The PDK used here is ASAP7 with modified .lib files: the timing, capacitance and power values were changed, while the .lef, .gds and wire RC files are unchanged. All results below are for the modified .lib, and differ from what the original PDK gives.

## config.mk

```make
export PLATFORM = asap7
export DESIGN_NAME = window_conv3x3
export DESIGN_NICKNAME = d
export VERILOG_FILES = /design/src/rtl/window_conv3x3.sv
export SDC_FILE = /design/constraint.sdc
export NUM_CORES = 2
export LEC_CHECK = 0
export BC_NLDM_LIB_FILES = /design/modified/asap7sc7p5t_AO_RVT_FF_nldm_211120.lib /design/modified/asap7sc7p5t_INVBUF_RVT_FF_nldm_220122.lib /design/modified/asap7sc7p5t_OA_RVT_FF_nldm_211120.lib /design/modified/asap7sc7p5t_SIMPLE_RVT_FF_nldm_211120.lib /design/modified/asap7sc7p5t_SEQ_RVT_FF_nldm_220123.lib
export BUFFER_PORTS_ARGS = -buffer_cell BUFx3_ASAP7_75t_R
export CORE_MARGIN = 1.5
export CORE_UTILIZATION = 58
export CORNER = BC
export CTS_CLUSTER_DIAMETER = 5
export CTS_CLUSTER_SIZE = 12
export DETAILED_ROUTE_END_ITERATION = 10
export PLACE_DENSITY = 0.77
export SYNTH_ARGS = -nofsm -noshare
export SYNTH_HDL_FRONTEND = slang
export SYNTH_SLANG_ARGS = --single-unit
```

## constraint.sdc

```tcl
# times in ps, capacitances in fF
create_clock -name clk -period 836 [get_ports clk]
set_input_delay 41.8 -clock clk [delete_from_list [all_inputs] [get_ports clk]]
set_output_delay 41.8 -clock clk [all_outputs]
set_load 3 [all_outputs]
```

## src/rtl/window_conv3x3.sv

```systemverilog
// 3x3 signed-kernel convolution over colour-cache windows.
// Three register stages: nine tap products, adder tree, shift + clamp.
// Includes a runtime-loadable kernel and an end-of-line pulse counter.

// One kernel tap: unsigned pixel times signed coefficient, registered.
module conv_tap #(
    parameter int PIX_W  = 8,
    parameter int COEF_W = 8,
    parameter int PROD_W = PIX_W + 1 + COEF_W
) (
    input  logic              clk,
    input  logic [PIX_W-1:0]  pix,
    input  logic [COEF_W-1:0] coef,
    output logic [PROD_W-1:0] prod
);
    logic signed [PROD_W-1:0] a, b;

    // Pixel is zero-extended, coefficient sign-extended; product always fits.
    assign a = signed'(PROD_W'(pix));
    assign b = PROD_W'($signed(coef));

    // S1 product register; data is qualified by the valid pipe, so no reset.
    always_ff @(posedge clk)
        prod <= a * b;
endmodule

module window_conv3x3 #(
    parameter int PIX_W  = 8,
    parameter int COEF_W = 8,
    parameter int LINE_W = 640
) (
    input  logic               clk,
    input  logic               rst,
    input  logic               in_valid,
    input  logic [3*PIX_W-1:0] win_row0,
    input  logic [3*PIX_W-1:0] win_row1,
    input  logic [3*PIX_W-1:0] win_row2,
    input  logic [3:0]         norm_shift,
    input  logic               k_we,
    input  logic [3:0]         k_addr,
    input  logic [COEF_W-1:0]  k_data,
    output logic               out_valid,
    output logic [PIX_W-1:0]   pix_out,
    output logic               line_done,
    output logic               busy
);
    localparam int NTAP   = 9;
    localparam int STAGES = 3;
    localparam int PROD_W = PIX_W + 1 + COEF_W;
    localparam int SUM_W  = PROD_W + 4;            // nine terms need 4 guard bits
    localparam int CNT_W  = $clog2(LINE_W + 1);
    localparam logic [CNT_W-1:0]        CNT_LAST = CNT_W'(LINE_W - 1);
    localparam logic signed [SUM_W-1:0] PIX_MAX  = SUM_W'((1 << PIX_W) - 1);

    logic [2:0][3*PIX_W-1:0]       rows;
    logic [NTAP-1:0][PIX_W-1:0]    pix;
    logic [NTAP-1:0][COEF_W-1:0]   kern;
    logic [NTAP-1:0][PROD_W-1:0]   prod;
    logic [STAGES:1]               vld_pipe;
    logic [3:0]                    sh1, sh2;
    logic signed [SUM_W-1:0]       sum_c, sum2, shd;
    logic [PIX_W-1:0]              pix_c;
    logic [CNT_W-1:0]              cnt;

    assign rows = {win_row2, win_row1, win_row0};

    // Tap index is row*3+col; col0 (oldest) sits in the top byte lane.
    for (genvar r = 0; r < 3; r++) begin : g_row
        for (genvar c = 0; c < 3; c++) begin : g_col
            assign pix[r*3+c] = rows[r][(2-c)*PIX_W +: PIX_W];
        end
    end

    for (genvar i = 0; i < NTAP; i++) begin : g_tap
        conv_tap #(.PIX_W(PIX_W), .COEF_W(COEF_W), .PROD_W(PROD_W)) u_tap (
            .clk  (clk),
            .pix  (pix[i]),
            .coef (kern[i]),
            .prod (prod[i])
        );
    end

    // Kernel store; identity after reset, out-of-range addresses dropped.
    // A window sampled on the write edge still sees the old coefficient.
    always_ff @(posedge clk) begin
        if (rst) begin
            kern    <= '0;
            kern[4] <= COEF_W'(1);
        end else if (k_we && k_addr < 4'(NTAP)) begin
            kern[k_addr] <= k_data;
        end
    end

    // Valid shift register: bit s is the valid flag of stage S<s>.
    always_ff @(posedge clk) begin
        if (rst) vld_pipe <= '0;
        else     vld_pipe <= {vld_pipe[STAGES-1:1], in_valid};
    end

    // Shift amount travels alongside its window.
    always_ff @(posedge clk) begin
        sh1 <= norm_shift;
        sh2 <= sh1;
    end

    // Adder tree over the nine sign-extended products.
    always_comb begin
        sum_c = '0;
        for (int i = 0; i < NTAP; i++)
            sum_c = sum_c + SUM_W'($signed(prod[i]));
    end

    // S2 sum register.
    always_ff @(posedge clk)
        sum2 <= sum_c;

    assign shd = sum2 >>> sh2;

    // Clamp the normalised sum into the pixel range.
    always_comb begin
        pix_c = shd[PIX_W-1:0];
        if (shd < 0)            pix_c = '0;
        else if (shd > PIX_MAX) pix_c = '1;
    end

    // S3 output register; pix_out holds between valid outputs.
    always_ff @(posedge clk) begin
        if (rst)               pix_out <= '0;
        else if (vld_pipe[2])  pix_out <= pix_c;
    end

    // Line counter; pulses alongside the LINE_W-th output and wraps.
    always_ff @(posedge clk) begin
        if (rst) begin
            cnt       <= '0;
            line_done <= 1'b0;
        end else begin
            line_done <= 1'b0;
            if (vld_pipe[2]) begin
                if (cnt == CNT_LAST) begin
                    cnt       <= '0;
                    line_done <= 1'b1;
                end else begin
                    cnt <= cnt + CNT_W'(1);
                end
            end
        end
    end

    assign out_valid = vld_pipe[STAGES];
    assign busy      = |vld_pipe;
endmodule

```

## asap7_excerpts/config.mk

```make
# Some lines of asap7/config.mk
# The design's config.mk overrides what is set with ?=.
export DONT_USE_CELLS          = *x1p*_ASAP7* *xp*_ASAP7*
export DONT_USE_CELLS          += SDF* ICG*
export PLACE_DENSITY ?= 0.60
export MIN_ROUTING_LAYER       ?= M2
export MIN_CLK_ROUTING_LAYER   ?= M4
export MAX_ROUTING_LAYER       ?= M7
```

## asap7_excerpts/tech.lef

```lef
# Some lines of asap7/lef/asap7_tech_1x_201209.lef
LAYER M1
  TYPE ROUTING ;
  DIRECTION VERTICAL ;
  PITCH 0.036 ;
  WIDTH 0.018 ;
END M1
LAYER M2
  TYPE ROUTING ;
  DIRECTION HORIZONTAL ;
  WIDTH 0.018 ;
  PITCH 0.045 0.036 ;
END M2
LAYER M3
  TYPE ROUTING ;
  DIRECTION VERTICAL ;
  PITCH 0.036 ;
  WIDTH 0.018 ;
END M3
LAYER M4
  TYPE ROUTING ;
  DIRECTION HORIZONTAL ;
  PITCH 0.048 ;
  WIDTH 0.024 ;
END M4
LAYER M5
  TYPE ROUTING ;
  DIRECTION VERTICAL ;
  PITCH 0.048 ;
  WIDTH 0.024 ;
END M5
LAYER M6
  TYPE ROUTING ;
  DIRECTION HORIZONTAL ;
  PITCH 0.064 ;
  WIDTH 0.032 ;
END M6
LAYER M7
  TYPE ROUTING ;
  DIRECTION VERTICAL ;
  PITCH 0.064 ;
  WIDTH 0.032 ;
  TYPE ROUTING ;
  DIRECTION VERTICAL ;
END M7
# Some lines of asap7/lef/asap7sc7p5t_28_R_1x_220121a.lef
SITE asap7sc7p5t
  CLASS CORE ;
  SIZE 0.054 BY 0.270 ;
END asap7sc7p5t
```

## asap7_excerpts/setRC.tcl

```tcl
# Some lines of asap7/setRC.tcl
# kohm/um and fF/um, for estimates until the routed wires are extracted.
set_layer_rc -layer M2 -resistance 4.62311E-02 -capacitance 1.84542E-01
set_layer_rc -layer M3 -resistance 3.63251E-02 -capacitance 1.53955E-01
set_layer_rc -layer M4 -resistance 2.03083E-02 -capacitance 1.89434E-01
set_layer_rc -layer M5 -resistance 1.93005E-02 -capacitance 1.71593E-01
set_layer_rc -layer M6 -resistance 1.18619E-02 -capacitance 1.76146E-01
set_layer_rc -layer M7 -resistance 1.25311E-02 -capacitance 1.47030E-01
set_wire_rc -signal -resistance 3.23151E-02 -capacitance 1.73323E-01
set_wire_rc -clock -resistance 5.13971E-02 -capacitance 1.44549E-01
```

## asap7_excerpts/modified/cells.lib

```liberty
/* modified .lib: these are not the original PDK's values */
/* Excerpt of the modified library that the flow read. It holds, for a selection of cell families,
   the type with the most instances after synthesis. It also covers part of the worst setup path
   after synthesis. Some of that path's arcs have their delay table, with only the index points near
   the path's slews and loads. Of an arc's conditions, only those that set its delay on the path are
   kept. Further tables are examples, with their first few index points only. Units and nominal
   conditions, the same in each file, are given once. Everything else is left out. */
/* /design/modified/asap7sc7p5t_AO_RVT_FF_nldm_211120.lib (modified) */
library (asap7sc7p5t_AO_RVT_FF_nldm_211120) {
  delay_model : table_lookup;
  capacitive_load_unit (1,ff);
  leakage_power_unit : "1pW";
  time_unit : "1ps";
  voltage_unit : "1V";
  nom_voltage : 0.77;
  lu_table_template (delay_template_7x7_x1) {
    variable_1 : input_net_transition;
    variable_2 : total_output_net_capacitance;
  }
  cell (AO21x1_ASAP7_75t_R) {
    area : 0.08748;
    leakage_power () {
      value : 47.5688;
    }
    pin (Y) {
      direction : output;
      function : "(A1 * A2) + (B)";
      max_capacitance : 46.08;
      timing () {
        related_pin : "B";
        timing_sense : positive_unate;
        timing_type : combinational;
        when : "(!A1 * A2)";
        cell_fall (delay_template_7x7_x1) {
          index_1 ("10, 20");
          index_2 ("1.44, 2.88");
          values ( \
            "30.9023, 37.2926", \
            "34.4687, 40.8975" \
          );
        }
      }
    }
    pin (A1) {
      direction : input;
      capacitance : 0.657208;
    }
    pin (A2) {
      direction : input;
      capacitance : 0.672223;
    }
    pin (B) {
      direction : input;
      capacitance : 0.672531;
    }
  }
}
/* /design/modified/asap7sc7p5t_INVBUF_RVT_FF_nldm_220122.lib (modified) */
library (asap7sc7p5t_INVBUF_RVT_FF_nldm_211120) {
  lu_table_template (delay_template_7x7_x1) {
    variable_1 : input_net_transition;
    variable_2 : total_output_net_capacitance;
  }
  cell (BUFx2_ASAP7_75t_R) {
    area : 0.0729;
    leakage_power () {
      value : 50.4476;
    }
    pin (Y) {
      direction : output;
      function : "A";
      max_capacitance : 92.16;
      timing () {
        related_pin : "A";
        timing_sense : positive_unate;
        timing_type : combinational;
        cell_rise (delay_template_7x7_x1) {
          index_1 ("5, 10");
          index_2 ("1.44, 2.88");
          values ( \
            "19.2495, 22.7187", \
            "21.5625, 25.0228" \
          );
        }
      }
    }
    pin (A) {
      direction : input;
      capacitance : 0.611665;
    }
  }
  cell (INVx1_ASAP7_75t_R) {
    area : 0.04374;
    leakage_power () {
      value : 22.5052;
    }
    pin (Y) {
      direction : output;
      function : "!A";
      max_capacitance : 46.08;
      timing () {
        related_pin : "A";
        timing_sense : negative_unate;
        timing_type : combinational;
        cell_rise (delay_template_7x7_x1) {
          index_1 ("20, 40, 80");
          index_2 ("1.44, 2.88");
          values ( \
            "12.0168, 16.7173", \
            "16.0016, 22.2983", \
            "21.6218, 30.0154" \
          );
        }
      }
    }
    pin (A) {
      direction : input;
      capacitance : 0.779436;
    }
  }
}
/* /design/modified/asap7sc7p5t_OA_RVT_FF_nldm_211120.lib (modified) */
library (asap7sc7p5t_OA_RVT_FF_nldm_211120) {
  lu_table_template (delay_template_7x7_x1) {
    variable_1 : input_net_transition;
    variable_2 : total_output_net_capacitance;
  }
  cell (OA211x2_ASAP7_75t_R) {
    area : 0.11664;
    leakage_power () {
      value : 93.3895;
    }
    pin (Y) {
      direction : output;
      function : "(A1 * B * C) + (A2 * B * C)";
      max_capacitance : 92.16;
      timing () {
        related_pin : "B";
        timing_sense : positive_unate;
        timing_type : combinational;
        when : "(A1 * A2 * C)";
        cell_fall (delay_template_7x7_x1) {
          index_1 ("20, 40");
          index_2 ("1.44, 2.88");
          values ( \
            "31.1907, 34.1568", \
            "38.3596, 41.2924" \
          );
        }
      }
    }
    pin (A1) {
      direction : input;
      capacitance : 0.524931;
    }
    pin (A2) {
      direction : input;
      capacitance : 0.553306;
    }
    pin (B) {
      direction : input;
      capacitance : 0.423906;
    }
    pin (C) {
      direction : input;
      capacitance : 0.433843;
    }
  }
}
/* /design/modified/asap7sc7p5t_SIMPLE_RVT_FF_nldm_211120.lib (modified) */
library (asap7sc7p5t_SIMPLE_RVT_FF_nldm_250407) {
  lu_table_template (delay_template_7x7) {
    variable_1 : input_net_transition;
    variable_2 : total_output_net_capacitance;
  }
  power_lut_template (power_template_7x7) {
    variable_1 : input_transition_time;
    variable_2 : total_output_net_capacitance;
  }
  cell (AND2x2_ASAP7_75t_R) {
    area : 0.08748;
    cell_leakage_power : 59.4032;
    leakage_power () {
      value : 59.4032;
    }
    pin (Y) {
      direction : output;
      function : "(A * B)";
      max_capacitance : 92.16;
      timing () {
        related_pin : "A";
        timing_sense : positive_unate;
        timing_type : combinational;
        cell_rise (delay_template_7x7) {
          index_1 ("5, 10, 20");
          index_2 ("1.44, 2.88, 5.76");
          values ( \
            "20.0839, 23.5229, 29.4551", \
            "21.4245, 24.8602, 30.7846", \
            "23.8169, 27.2708, 33.2128" \
          );
        }
      }
    }
    pin (A) {
      direction : input;
      capacitance : 0.63339;
    }
    pin (B) {
      direction : input;
      capacitance : 0.646252;
    }
  }
  cell (FAx1_ASAP7_75t_R) {
    area : 0.20412;
    cell_leakage_power : 101.801;
    leakage_power () {
      value : 101.801;
    }
    pin (CON) {
      direction : output;
      function : "(!A * !B) + (!A * !CI) + (!B * !CI)";
      max_capacitance : 46.08;
      internal_power () {
        related_pin : "CI";
        rise_power (power_template_7x7) {
          index_1 ("5, 10");
          index_2 ("0.72, 1.44, 2.88");
          values ( \
            "0.372105, 0.374668, 0.376556", \
            "0.366629, 0.370648, 0.374119" \
          );
        }
      }
    }
    pin (SN) {
      direction : output;
      function : "(A * B * !CI) + (A * !B * CI) + (!A * B * CI) + (!A * !B * !CI)";
      max_capacitance : 46.08;
      timing () {
        related_pin : "A";
        timing_sense : positive_unate;
        timing_type : combinational;
        when : "(B * !CI)";
        cell_fall (delay_template_7x7) {
          index_1 ("5, 10, 20");
          index_2 ("0.72, 1.44, 2.88, 5.76");
          values ( \
            "49.7787, 66.521, 99.6902, 165.658", \
            "52.2307, 69.0403, 102.259, 168.241", \
            "56.5009, 73.4802, 106.813, 172.86" \
          );
        }
      }
      timing () {
        related_pin : "A";
        timing_sense : non_unate;
        timing_type : combinational;
        cell_fall (delay_template_7x7) {
          index_1 ("10, 20");
          index_2 ("1.44, 2.88, 5.76");
          values ( \
            "69.0403, 102.259, 168.241", \
            "73.4802, 106.813, 172.86" \
          );
        }
      }
    }
    pin (A) {
      direction : input;
      capacitance : 1.90025;
    }
    pin (B) {
      direction : input;
      capacitance : 2.08504;
    }
    pin (CI) {
      direction : input;
      capacitance : 1.5357;
    }
  }
  cell (NAND2x1_ASAP7_75t_R) {
    area : 0.08748;
    cell_leakage_power : 29.2091;
    leakage_power () {
      value : 29.2091;
    }
    pin (Y) {
      direction : output;
      function : "(!A) + (!B)";
      max_capacitance : 46.08;
      timing () {
        related_pin : "A";
        timing_sense : negative_unate;
        timing_type : combinational;
        cell_rise (delay_template_7x7) {
          index_1 ("10, 20, 40, 80");
          index_2 ("0.72, 1.44");
          values ( \
            "16.5334, 20.0784", \
            "21.638, 25.856", \
            "29.0268, 34.4478", \
            "39.8237, 46.9343" \
          );
        }
      }
    }
    pin (A) {
      direction : input;
      capacitance : 0.863184;
    }
    pin (B) {
      direction : input;
      capacitance : 0.86444;
    }
  }
  cell (NOR2x1_ASAP7_75t_R) {
    area : 0.08748;
    cell_leakage_power : 18.3492;
    leakage_power () {
      value : 18.3492;
    }
    pin (Y) {
      direction : output;
      function : "(!A * !B)";
      max_capacitance : 46.08;
      timing () {
        related_pin : "A";
        timing_sense : negative_unate;
        timing_type : combinational;
        cell_rise (delay_template_7x7) {
          index_1 ("5, 10");
          index_2 ("0.72, 1.44");
          values ( \
            "9.19834, 11.7593", \
            "10.8506, 13.4933" \
          );
        }
      }
    }
    pin (A) {
      direction : input;
      capacitance : 0.827974;
    }
    pin (B) {
      direction : input;
      capacitance : 0.839184;
    }
  }
  cell (OR2x2_ASAP7_75t_R) {
    area : 0.08748;
    cell_leakage_power : 75.8273;
    leakage_power () {
      value : 75.8273;
    }
    pin (Y) {
      direction : output;
      function : "(A) + (B)";
      max_capacitance : 92.16;
    }
    pin (A) {
      direction : input;
      capacitance : 0.499484;
    }
    pin (B) {
      direction : input;
      capacitance : 0.497677;
    }
  }
  cell (OR4x1_ASAP7_75t_R) {
    area : 0.10206;
    pin (Y) {
      direction : output;
      function : "(A) + (B) + (C) + (D)";
      max_capacitance : 46.08;
      timing () {
        related_pin : "C";
        timing_sense : positive_unate;
        timing_type : combinational;
        cell_fall (delay_template_7x7) {
          index_1 ("5, 10");
          index_2 ("1.44, 2.88");
          values ( \
            "47.4188, 55.4163", \
            "48.9149, 56.9214" \
          );
        }
      }
    }
    pin (A) {
      direction : input;
      capacitance : 0.571529;
    }
    pin (B) {
      direction : input;
      capacitance : 0.533871;
    }
    pin (C) {
      direction : input;
      capacitance : 0.532731;
    }
    pin (D) {
      direction : input;
      capacitance : 0.548485;
    }
  }
  cell (XNOR2x2_ASAP7_75t_R) {
    area : 0.16038;
    cell_leakage_power : 111.143;
    leakage_power () {
      value : 111.143;
    }
    pin (Y) {
      direction : output;
      function : "(A * B) + (!A * !B)";
      max_capacitance : 92.16;
      internal_power () {
        related_pin : "B";
        rise_power (power_template_7x7) {
          index_1 ("5, 10");
          index_2 ("1.44, 2.88, 5.76");
          values ( \
            "0.909695, 0.924051, 0.936234", \
            "0.901004, 0.914501, 0.92743" \
          );
        }
      }
    }
    pin (A) {
      direction : input;
      capacitance : 1.02813;
    }
    pin (B) {
      direction : input;
      capacitance : 0.963623;
    }
  }
  cell (XOR2x2_ASAP7_75t_R) {
    area : 0.16038;
    pin (Y) {
      direction : output;
      function : "(A * !B) + (!A * B)";
      max_capacitance : 92.16;
      timing () {
        related_pin : "A";
        timing_sense : non_unate;
        timing_type : combinational;
        cell_rise (delay_template_7x7) {
          index_1 ("20, 40, 80");
          index_2 ("1.44, 2.88");
          values ( \
            "42.9853, 47.0931", \
            "48.9662, 53.0416", \
            "57.7389, 61.8253" \
          );
        }
      }
    }
    pin (A) {
      direction : input;
      capacitance : 0.946035;
    }
    pin (B) {
      direction : input;
      capacitance : 1.02765;
    }
  }
}
/* /design/modified/asap7sc7p5t_SEQ_RVT_FF_nldm_220123.lib (modified) */
library (asap7sc7p5t_SEQ_RVT_FF_nldm_220123) {
  lu_table_template (delay_template_7x7) {
    variable_1 : input_net_transition;
    variable_2 : total_output_net_capacitance;
  }
  power_lut_template (passive_power_template_7x1) {
    variable_1 : input_transition_time;
  }
  cell (DFFHQNx1_ASAP7_75t_R) {
    area : 0.2916;
    leakage_power () {
      value : 126.586;
    }
    pin (QN) {
      direction : output;
      function : "IQN";
      max_capacitance : 46.08;
      timing () {
        related_pin : "CLK";
        timing_sense : non_unate;
        timing_type : rising_edge;
        cell_rise (delay_template_7x7) {
          index_1 ("5, 10");
          index_2 ("2.88, 5.76");
          values ( \
            "58.6954, 71.2763", \
            "60.8196, 73.4288" \
          );
        }
      }
    }
    pin (CLK) {
      direction : input;
      capacitance : 0.401948;
      internal_power () {
        when : "(!D * !QN)";
        fall_power (passive_power_template_7x1) {
          index_1 ("5, 10, 20");
          values ( \
            "0.59125, 0.586477, 0.58223" \
          );
        }
      }
    }
    pin (D) {
      direction : input;
      capacitance : 0.478439;
    }
    ff (IQN,IQNN) {
      clocked_on : "CLK";
      next_state : "!D";
    }
  }
}
```

(results with the modified .lib)
Word-level counts from Yosys, hierarchy flattened
Index checks and enable logic that the tools add are counted.
- bits of input ports: 92
- flip-flop bits (word level): 276
- logic and storage cells: 62
- bitwise gates (word level): 1
- reductions and logical operators: 4
- mux-type cells: 7
- equality and inequality tests: 1
- shift operators: 1
- order comparisons: 5
- multipliers: 9
- $add $sub $neg: 9
- operators by type and width (kind ; number):
    9-bit by 8-bit multiplier with 17-bit output ; 9
    21-bit by 17-bit adder with 21-bit output ; 4
    72-bit bitwise mux ; 1
    8-bit demux with 4-bit select ; 1
    8-bit two-way mux ; 3
    20-bit by 17-bit adder with 21-bit output ; 1
    21-bit by 9-bit greater-than comparator with 1-bit output, second input constant ; 1
    21-bit by 1-bit less-than comparator with 1-bit output, second input constant ; 1
    21-bit by 4-bit >>> shifter with 21-bit output ; 1
    19-bit by 17-bit adder with 20-bit output ; 1
    18-bit by 17-bit adder with 19-bit output ; 1
    17-bit by 17-bit adder with 18-bit output ; 1
    10-bit by 1-bit adder with 10-bit output, second input constant ; 1
    10-bit == test, second input constant ; 1
    10-bit two-way mux ; 1
    4-bit by 5-bit less-than comparator with 1-bit output, second input constant ; 1
    4-bit by 1-bit greater-or-equal comparator with 1-bit output, second input constant ; 1
    4-bit less-than comparator, second input constant ; 1
    3-bit OR reduction ; 1
    1-bit logical AND ; 2
    2-bit OR reduction ; 1
    1-bit two-way mux ; 1
    1-bit inverter ; 1

Depth between registers and ports, before layout
- word-level depth: 8
- gate-level depth with buffers: 21

By module
From an unflattened synthesis, not the netlist that was laid out.
- cells, all modules: 3861
- area, all modules: 455.975 µm²
- by module, submodules not included (module ; times used ; cells each ; seq. area each (µm²) ; area an instance (µm²)):
    conv_tap at g_tap[0].u_tap ... ; 5 ; 319 ; 4.666 ; 36.917
    window_conv3x3 ; 1 ; 1001 ; 35.867 ; 124.659
    conv_tap at g_tap[7].u_tap ... ; 2 ; 310 ; 4.666 ; 36.144
    conv_tap at g_tap[1].u_tap ; 1 ; 325 ; 4.666 ; 37.500
    conv_tap at g_tap[6].u_tap ; 1 ; 320 ; 4.666 ; 36.946

Least setup slack after synthesis
No wires, ideal clock.
- path kind: flip-flop to flip-flop
- start point: reg kern[41] (netlist name)
- end point: reg g_tap[5].u_tap.prod[14]
- setup time: 21.2 ps
- period minus slack after synthesis: 911.4 ps
- arrival: 890.1 ps
- cell stages (with the launch flop): 21
- slack: -75.4 ps
- buffers on the path: 0
- data required time: 814.8 ps
- path through: DFFHQNx1 -> INVx1 -> NAND2x1 -> XNOR2x2 -> FAx1 -> XOR2x2 -> FAx1 -> OR3x1 -> INVx1 -> FAx1 -> INVx1 -> FAx1 -> INVx1 -> FAx1 -> MAJx2 -> AO21x1 -> OA211x2 -> OR4x1 -> MAJx2 -> MAJx2 -> XOR2x2
- cells in the longest elaborated chain, start to end: 1
- RTL lines (element ; RTL line ; text):
    start, declared ; 57 ; logic [NTAP-1:0][COEF_W-1:0] kern;
    start signal, assigned by index ; 90 ; kern[k_addr] <= k_data;
    9-bit by 8-bit multiplier with 17-bit output ; 24 ; prod <= a * b;
    end signal, assigned ; 24 ;
    end, declared ; 14 ; output logic [PROD_W-1:0] prod
No other way between the ends.
A chain may end at the register's enable or synchronous reset.

Worst setup path after layout
Ends and elaborated chain as after synthesis.

The excerpt's cells in the synthesized netlist
- instances and area (cell type ; number ; total area (µm²)):
    INVx1 ; 815 ; 35.648
    FAx1 ; 443 ; 90.425
    AND2x2 ; 440 ; 38.491
    DFFHQNx1 ; 269 ; 78.440
    XNOR2x2 ; 261 ; 41.859
    NAND2x1 ; 199 ; 17.409
    OA211x2 ; 179 ; 20.879
    NOR2x1 ; 142 ; 12.422
    BUFx2 ; 121 ; 8.821
    XOR2x2 ; 105 ; 16.840
    AO21x1 ; 78 ; 6.823
    OR2x2 ; 78 ; 6.823
    OR4x1 ; 12 ; 1.225
    other types (30) ; 498 ; 59.443
    total ; 3640 ; 435.548

Worst setup path after synthesis, arc by arc
No wires, ideal clock.
- path kind: flip-flop to flip-flop
- launch clock arrival: 0.0 ps
- arcs (cell type ; arc ; edges ; input transition (ps) ; load capacitance (fF) ; cell delay (ps)):
    DFFHQNx1 ; CLK to QN ; rise to rise ; 0.0 ; 4.09 ; 61.9
    INVx1 ; A to Y ; rise to fall ; 45.1 ; 5.10 ; 27.3
    NAND2x1 ; A to Y ; fall to rise ; 35.1 ; 1.02 ; 29.3
    XNOR2x2 ; A to Y ; rise to fall ; 31.3 ; 1.90 ; 48.2
    FAx1 ; A to SN ; fall to fall ; 15.7 ; 1.77 ; 79.3
    XOR2x2 ; A to Y ; fall to rise ; 61.7 ; 1.90 ; 55.0
    FAx1 ; A to SN ; rise to fall ; 17.9 ; 1.87 ; 82.5
    OR3x1 ; B to Y ; fall to fall ; 64.2 ; 1.40 ; 54.2
    INVx1 ; A to Y ; fall to rise ; 22.5 ; 1.90 ; 14.1
    FAx1 ; A to CON ; rise to fall ; 17.6 ; 0.78 ; 26.0
    INVx1 ; A to Y ; fall to rise ; 38.9 ; 1.90 ; 17.8
    FAx1 ; A to CON ; rise to fall ; 21.7 ; 1.94 ; 36.6
    INVx1 ; A to Y ; fall to rise ; 55.5 ; 1.90 ; 20.5
    FAx1 ; A to CON ; rise to fall ; 25.1 ; 2.11 ; 38.9
    MAJx2 ; B to Y ; fall to fall ; 59.7 ; 0.67 ; 60.1
    AO21x1 ; B to Y ; fall to fall ; 16.5 ; 1.46 ; 33.3
    OA211x2 ; B to Y ; fall to fall ; 21.4 ; 0.53 ; 29.8
    OR4x1 ; C to Y ; fall to fall ; 9.2 ; 1.64 ; 49.8
    MAJx2 ; A to Y ; fall to fall ; 25.0 ; 1.00 ; 44.0
    MAJx2 ; C to Y ; fall to fall ; 14.9 ; 1.65 ; 41.4
    XOR2x2 ; B to Y ; fall to rise ; 17.4 ; 0.48 ; 40.3
- arrival: 890.1 ps
- data required time: 814.7 ps
- slack: -75.4 ps

(results with the modified .lib)
==> metrics.yaml <==
timing:
  fin_setup_tns_ps: -73.32
  rsz0062_at_grt: "true"
  slew_headroom: 0.1042
  hold_ws_ps: 2.623
  tightest_slew_ps: 286.6
  slew_viol_final: 0
  setup-violations-final: 5
  fin_ws_ps: -38.42
  fin_crit_sh: 1.046
  final_hold_viol_count: 0
  period_needed_ps: 874.4
  finClkSkew_ps: 17.18
  fmax_mhz: 1144
worst_setup_path:
  crit_chain: "INVx3 -> NAND2x2 -> XNOR2x2 -> FAx1 -> BUFx3 -> XOR2x2 -> FAx1 -> OR3x1 -> INVx1 -> FAx1 -> INVx1 -> FAx1 -> INVx1 -> FAx1 -> MAJx2 -> AO21x1 -> OA211x2 -> OR4x1 -> MAJx2 -> MAJx2 -> XOR2x2"
  cp_max_fo: 3
  reg2reg_to: "g_tap[5].u_tap.prod[14]"
  endpoint_kind: "flip-flop"
  critPathKind: "reg2reg"
  worst_ep_required_time_ps: 935
  crit_top_cell: "FAx1"
  cp_slowest_stage_delay_ps: 77
  cp-start-kind: "flip-flop"
  r2r.worst_path.cells: 21
  critPathSlowestCell: "FAx1"
  reg2reg_slack_ps: -38
  timing.rr.start: "kern[41]"
  critPathArrivalTime_ps: 973
detailed_routing:
  ant_nets: 0
  drtIter0Drc: 744
  wl_m3_mm: 4.619
  wl_m4_um: 845
  dr_total_vias: 29095
  drt-m2-wl_mm: 2.873
  route.top_layer_used: "M6"
  dr.pass1.iters: 4
  wl_mm: 8.550
  drcViolationCount: 0
  via_per_inst: 6.833
  wl_per_cell_um: 2.008
global_route:
  grt_pass1_vias: 27792
  grt_overflow: 0
  grt_max_degree: 90
  globalRouteTotalUtil: 0.1130
  grt_pass1_wl_mm: 13.82
power_and_ir_drop:
  power.density_nw_per_um2: 4206
  max-vdd-ir-drop_v: 0.003682
  power_w: 0.002061
  p_leak_nw: 267.1
worst_hold_path:
  hold_path_depth: 4
  min-delay-path-class: "in2reg"
  min_to: "g_tap[8].u_tap.prod[1]"
  hold_start: "win_row2[0]"
clocking:
  cts_buffer_depth: 3
  cts_buffers: 46
  path_clk_slew_ps: 14
  insertion_delay_ps: 123
  cts.sinks: 269
  cts-root-buf: "BUFx8"
  h-tree-depth: 2
  cts_tree: "built"
run_status:
  violations: "negative setup slack"
  status: "complete, but fails checks"
floorplanning:
  fp.dieH_um: 30.40
  coreArea_um2: 746.6
  die_w_um: 30.40
  start_util: 0.5834
  rows: 101
  io-pin-count: 103
  die-area_um2: 924.3
synthesis:
  syn-instance-count: 3640
  ys.flop_type: "DFFHQNx1"
  synth_area_leader_cell: "FAx1"
  synthArstFlopShare: 0
  yosysMostFrequentCell: "INVx1"
  avgSynthCellArea_um2: 0.1197
  synthTopCellsByCount: "815 x INVx1, 443 x FAx1, 440 x AND2x2"
  ys_types: 43
  synth_top_area_share: 0.2076
  synth.area.top_cells: "FAx1 21%, DFFHQNx1 18%, XNOR2x2 9.6%"
  synth_nets: 4175
  yosysSeqAreaShare: 0.1801
  ys_ff_latch: 269
  syn_area_um2: 435.5
  yosys_warnings: 1
placement:
  gp_congestion: 0.5859
  place_ws_ps: -32.60
  port_buffers: 102
  postPlaceCellArea_um2: 457.8
  place_hpwl_mm: 6.866
layout:
  antenna_cells: 0
  final_area_um2: 490.1
  area_growth_pct: 12.52
  drive_above_1_share: 0.4587
  final_nets: 4504
run:
  timing.max_cap.violations: 0
[through the flow]
| stage | utilization | cells |
|---|---|---|
| 2_1_floorplan | - | 3640 |
| 3_3_place_gp | 0.6131 | 4035 |
| 3_5_place_dp | 0.6131 | 4035 |
| 4_1_cts | 0.6494 | 4212 |
| 5_1_grt | 0.6564 | 4258 |
| 6_report | 0.6564 | 4258 |
[power breakdown]
part,internal [W],switching [W],leakage [nW],total [W]
logic,0.000315,0.000399,219,0.000715
clock network,0.000602,0.000266,11.4,0.000868
registers,0.000452,0.0000272,36.9,0.000479
[flip-flops by register name, summed over array words and instances, names as in the netlist]
name              cells
sh2                   4
g_tap.u_tap.prod    146
kern                 72
line_done             1
vld_pipe              3
cnt                  10
pix_out               8
sh1                   4
sum2                 21
[worst max-delay path by stage]
stage | from | slack [ps] | end | depth (start not counted)
after global placement | win_row1[3] | -24 | g_tap[5].u_tap.prod[14] | 21
after CTS | kern[41] | -29 | g_tap[5].u_tap.prod[14] | 21
after global routing | kern[41] | -59 | g_tap[5].u_tap.prod[14] | 21
final | kern[41] | -38 | g_tap[5].u_tap.prod[14] | 21
after floorplan | kern[40] | -46 | g_tap[5].u_tap.prod[14] | 20
after detailed placement | g_tap[7].u_tap.prod[15] | -33 | sum2[20] | 12
[routing by layer]
metal | vias up | GRT usage
M7 | - | 0
M4 | 153 | 0.01858
M6 | 0 | 0
M3 | 1483 | 0.2500
M2 | 16544 | 0.2578
M5 | 3 | 0.01980
M1 | 10912 | -
[final cells by class]
cell class | instances | area (µm²)
Multi-Input combinational cell | 2429 | 313.2
Fill cell | 3751 | 256.5
Sequential cell | 269 | 78.50
Inverter | 815 | 35.98
Timing Repair Buffer | 408 | 35.15
Clock buffer | 61 | 18.14
Tap cell | 253 | 7.377
Clock inverter | 23 | 1.764
[cells in the final DEF (no fill, tap or decap), types with 5 or more instances in the layout]
cell type	instances
OAI22x1	12
OA21x2	99
INVx5	7
OR5x1	5
DFFHQNx1	265
NOR2x1	140
OA22x2	23
XOR2x2	105
AO21x1	78
NAND2x1	186
AO221x1	9
INVx2	25
OA221x2	10
BUFx2	81
INVx1	797
AOI21x1	13
BUFx24	6
OA211x2	179
AOI22x1	5
OAI21x1	26
OR4x1	12
INVx3	5
FAx1	443
AO32x1	9
BUFx6f	10
OR2x2	78
AND3x1	77
AND4x1	10
AO22x1	15
BUFx3	321
MAJx2	99
AND2x4	9
OR3x1	43
NAND2x2	13
XNOR2x2	261
BUFx16f	44
BUFx8	5
NOR3x1	13
AND2x2	431
[cells by family (layout without fill, tap and decap cells)]
group | count (synthesis) | after routing | share of synthesized area
XOR/XNOR | 367 | 367 | 0.1352
AND/OR/NAND/NOR | 1025 | 1025 | 0.2097
AO/OA/AOI/OAI | 495 | 495 | 0.1335
buffers and inverters | 942 | 1307 | 0.1041
adder cells (fa/ha/maj) | 542 | 542 | 0.2374
flip-flops | 269 | 269 | 0.1801
[worst max-delay path: cells and delay by family (launching register included)]
family,cells,cell delay (ps)
adder cells (fa/ha/maj),8,377
AO/OA/AOI/OAI,2,65
buffers and inverters,5,95
AND/OR/NAND/NOR,3,120
XOR/XNOR,3,127
flip-flops,1,66
[repair_timing]
| item | 4_1_cts | 5_1_grt |
|---|---|---|
| pin swaps | 31 | 72 |
| endpoints found under the setup margin | 9 | 23 |
| setup buffers | 16 | 46 |
| gates resized for setup | 4 | 27 |
| hold buffers | 77 | 0 |
| hold endpoints to repair | 103 | 0 |
Note: power is estimated with default switching activity, not from simulation.
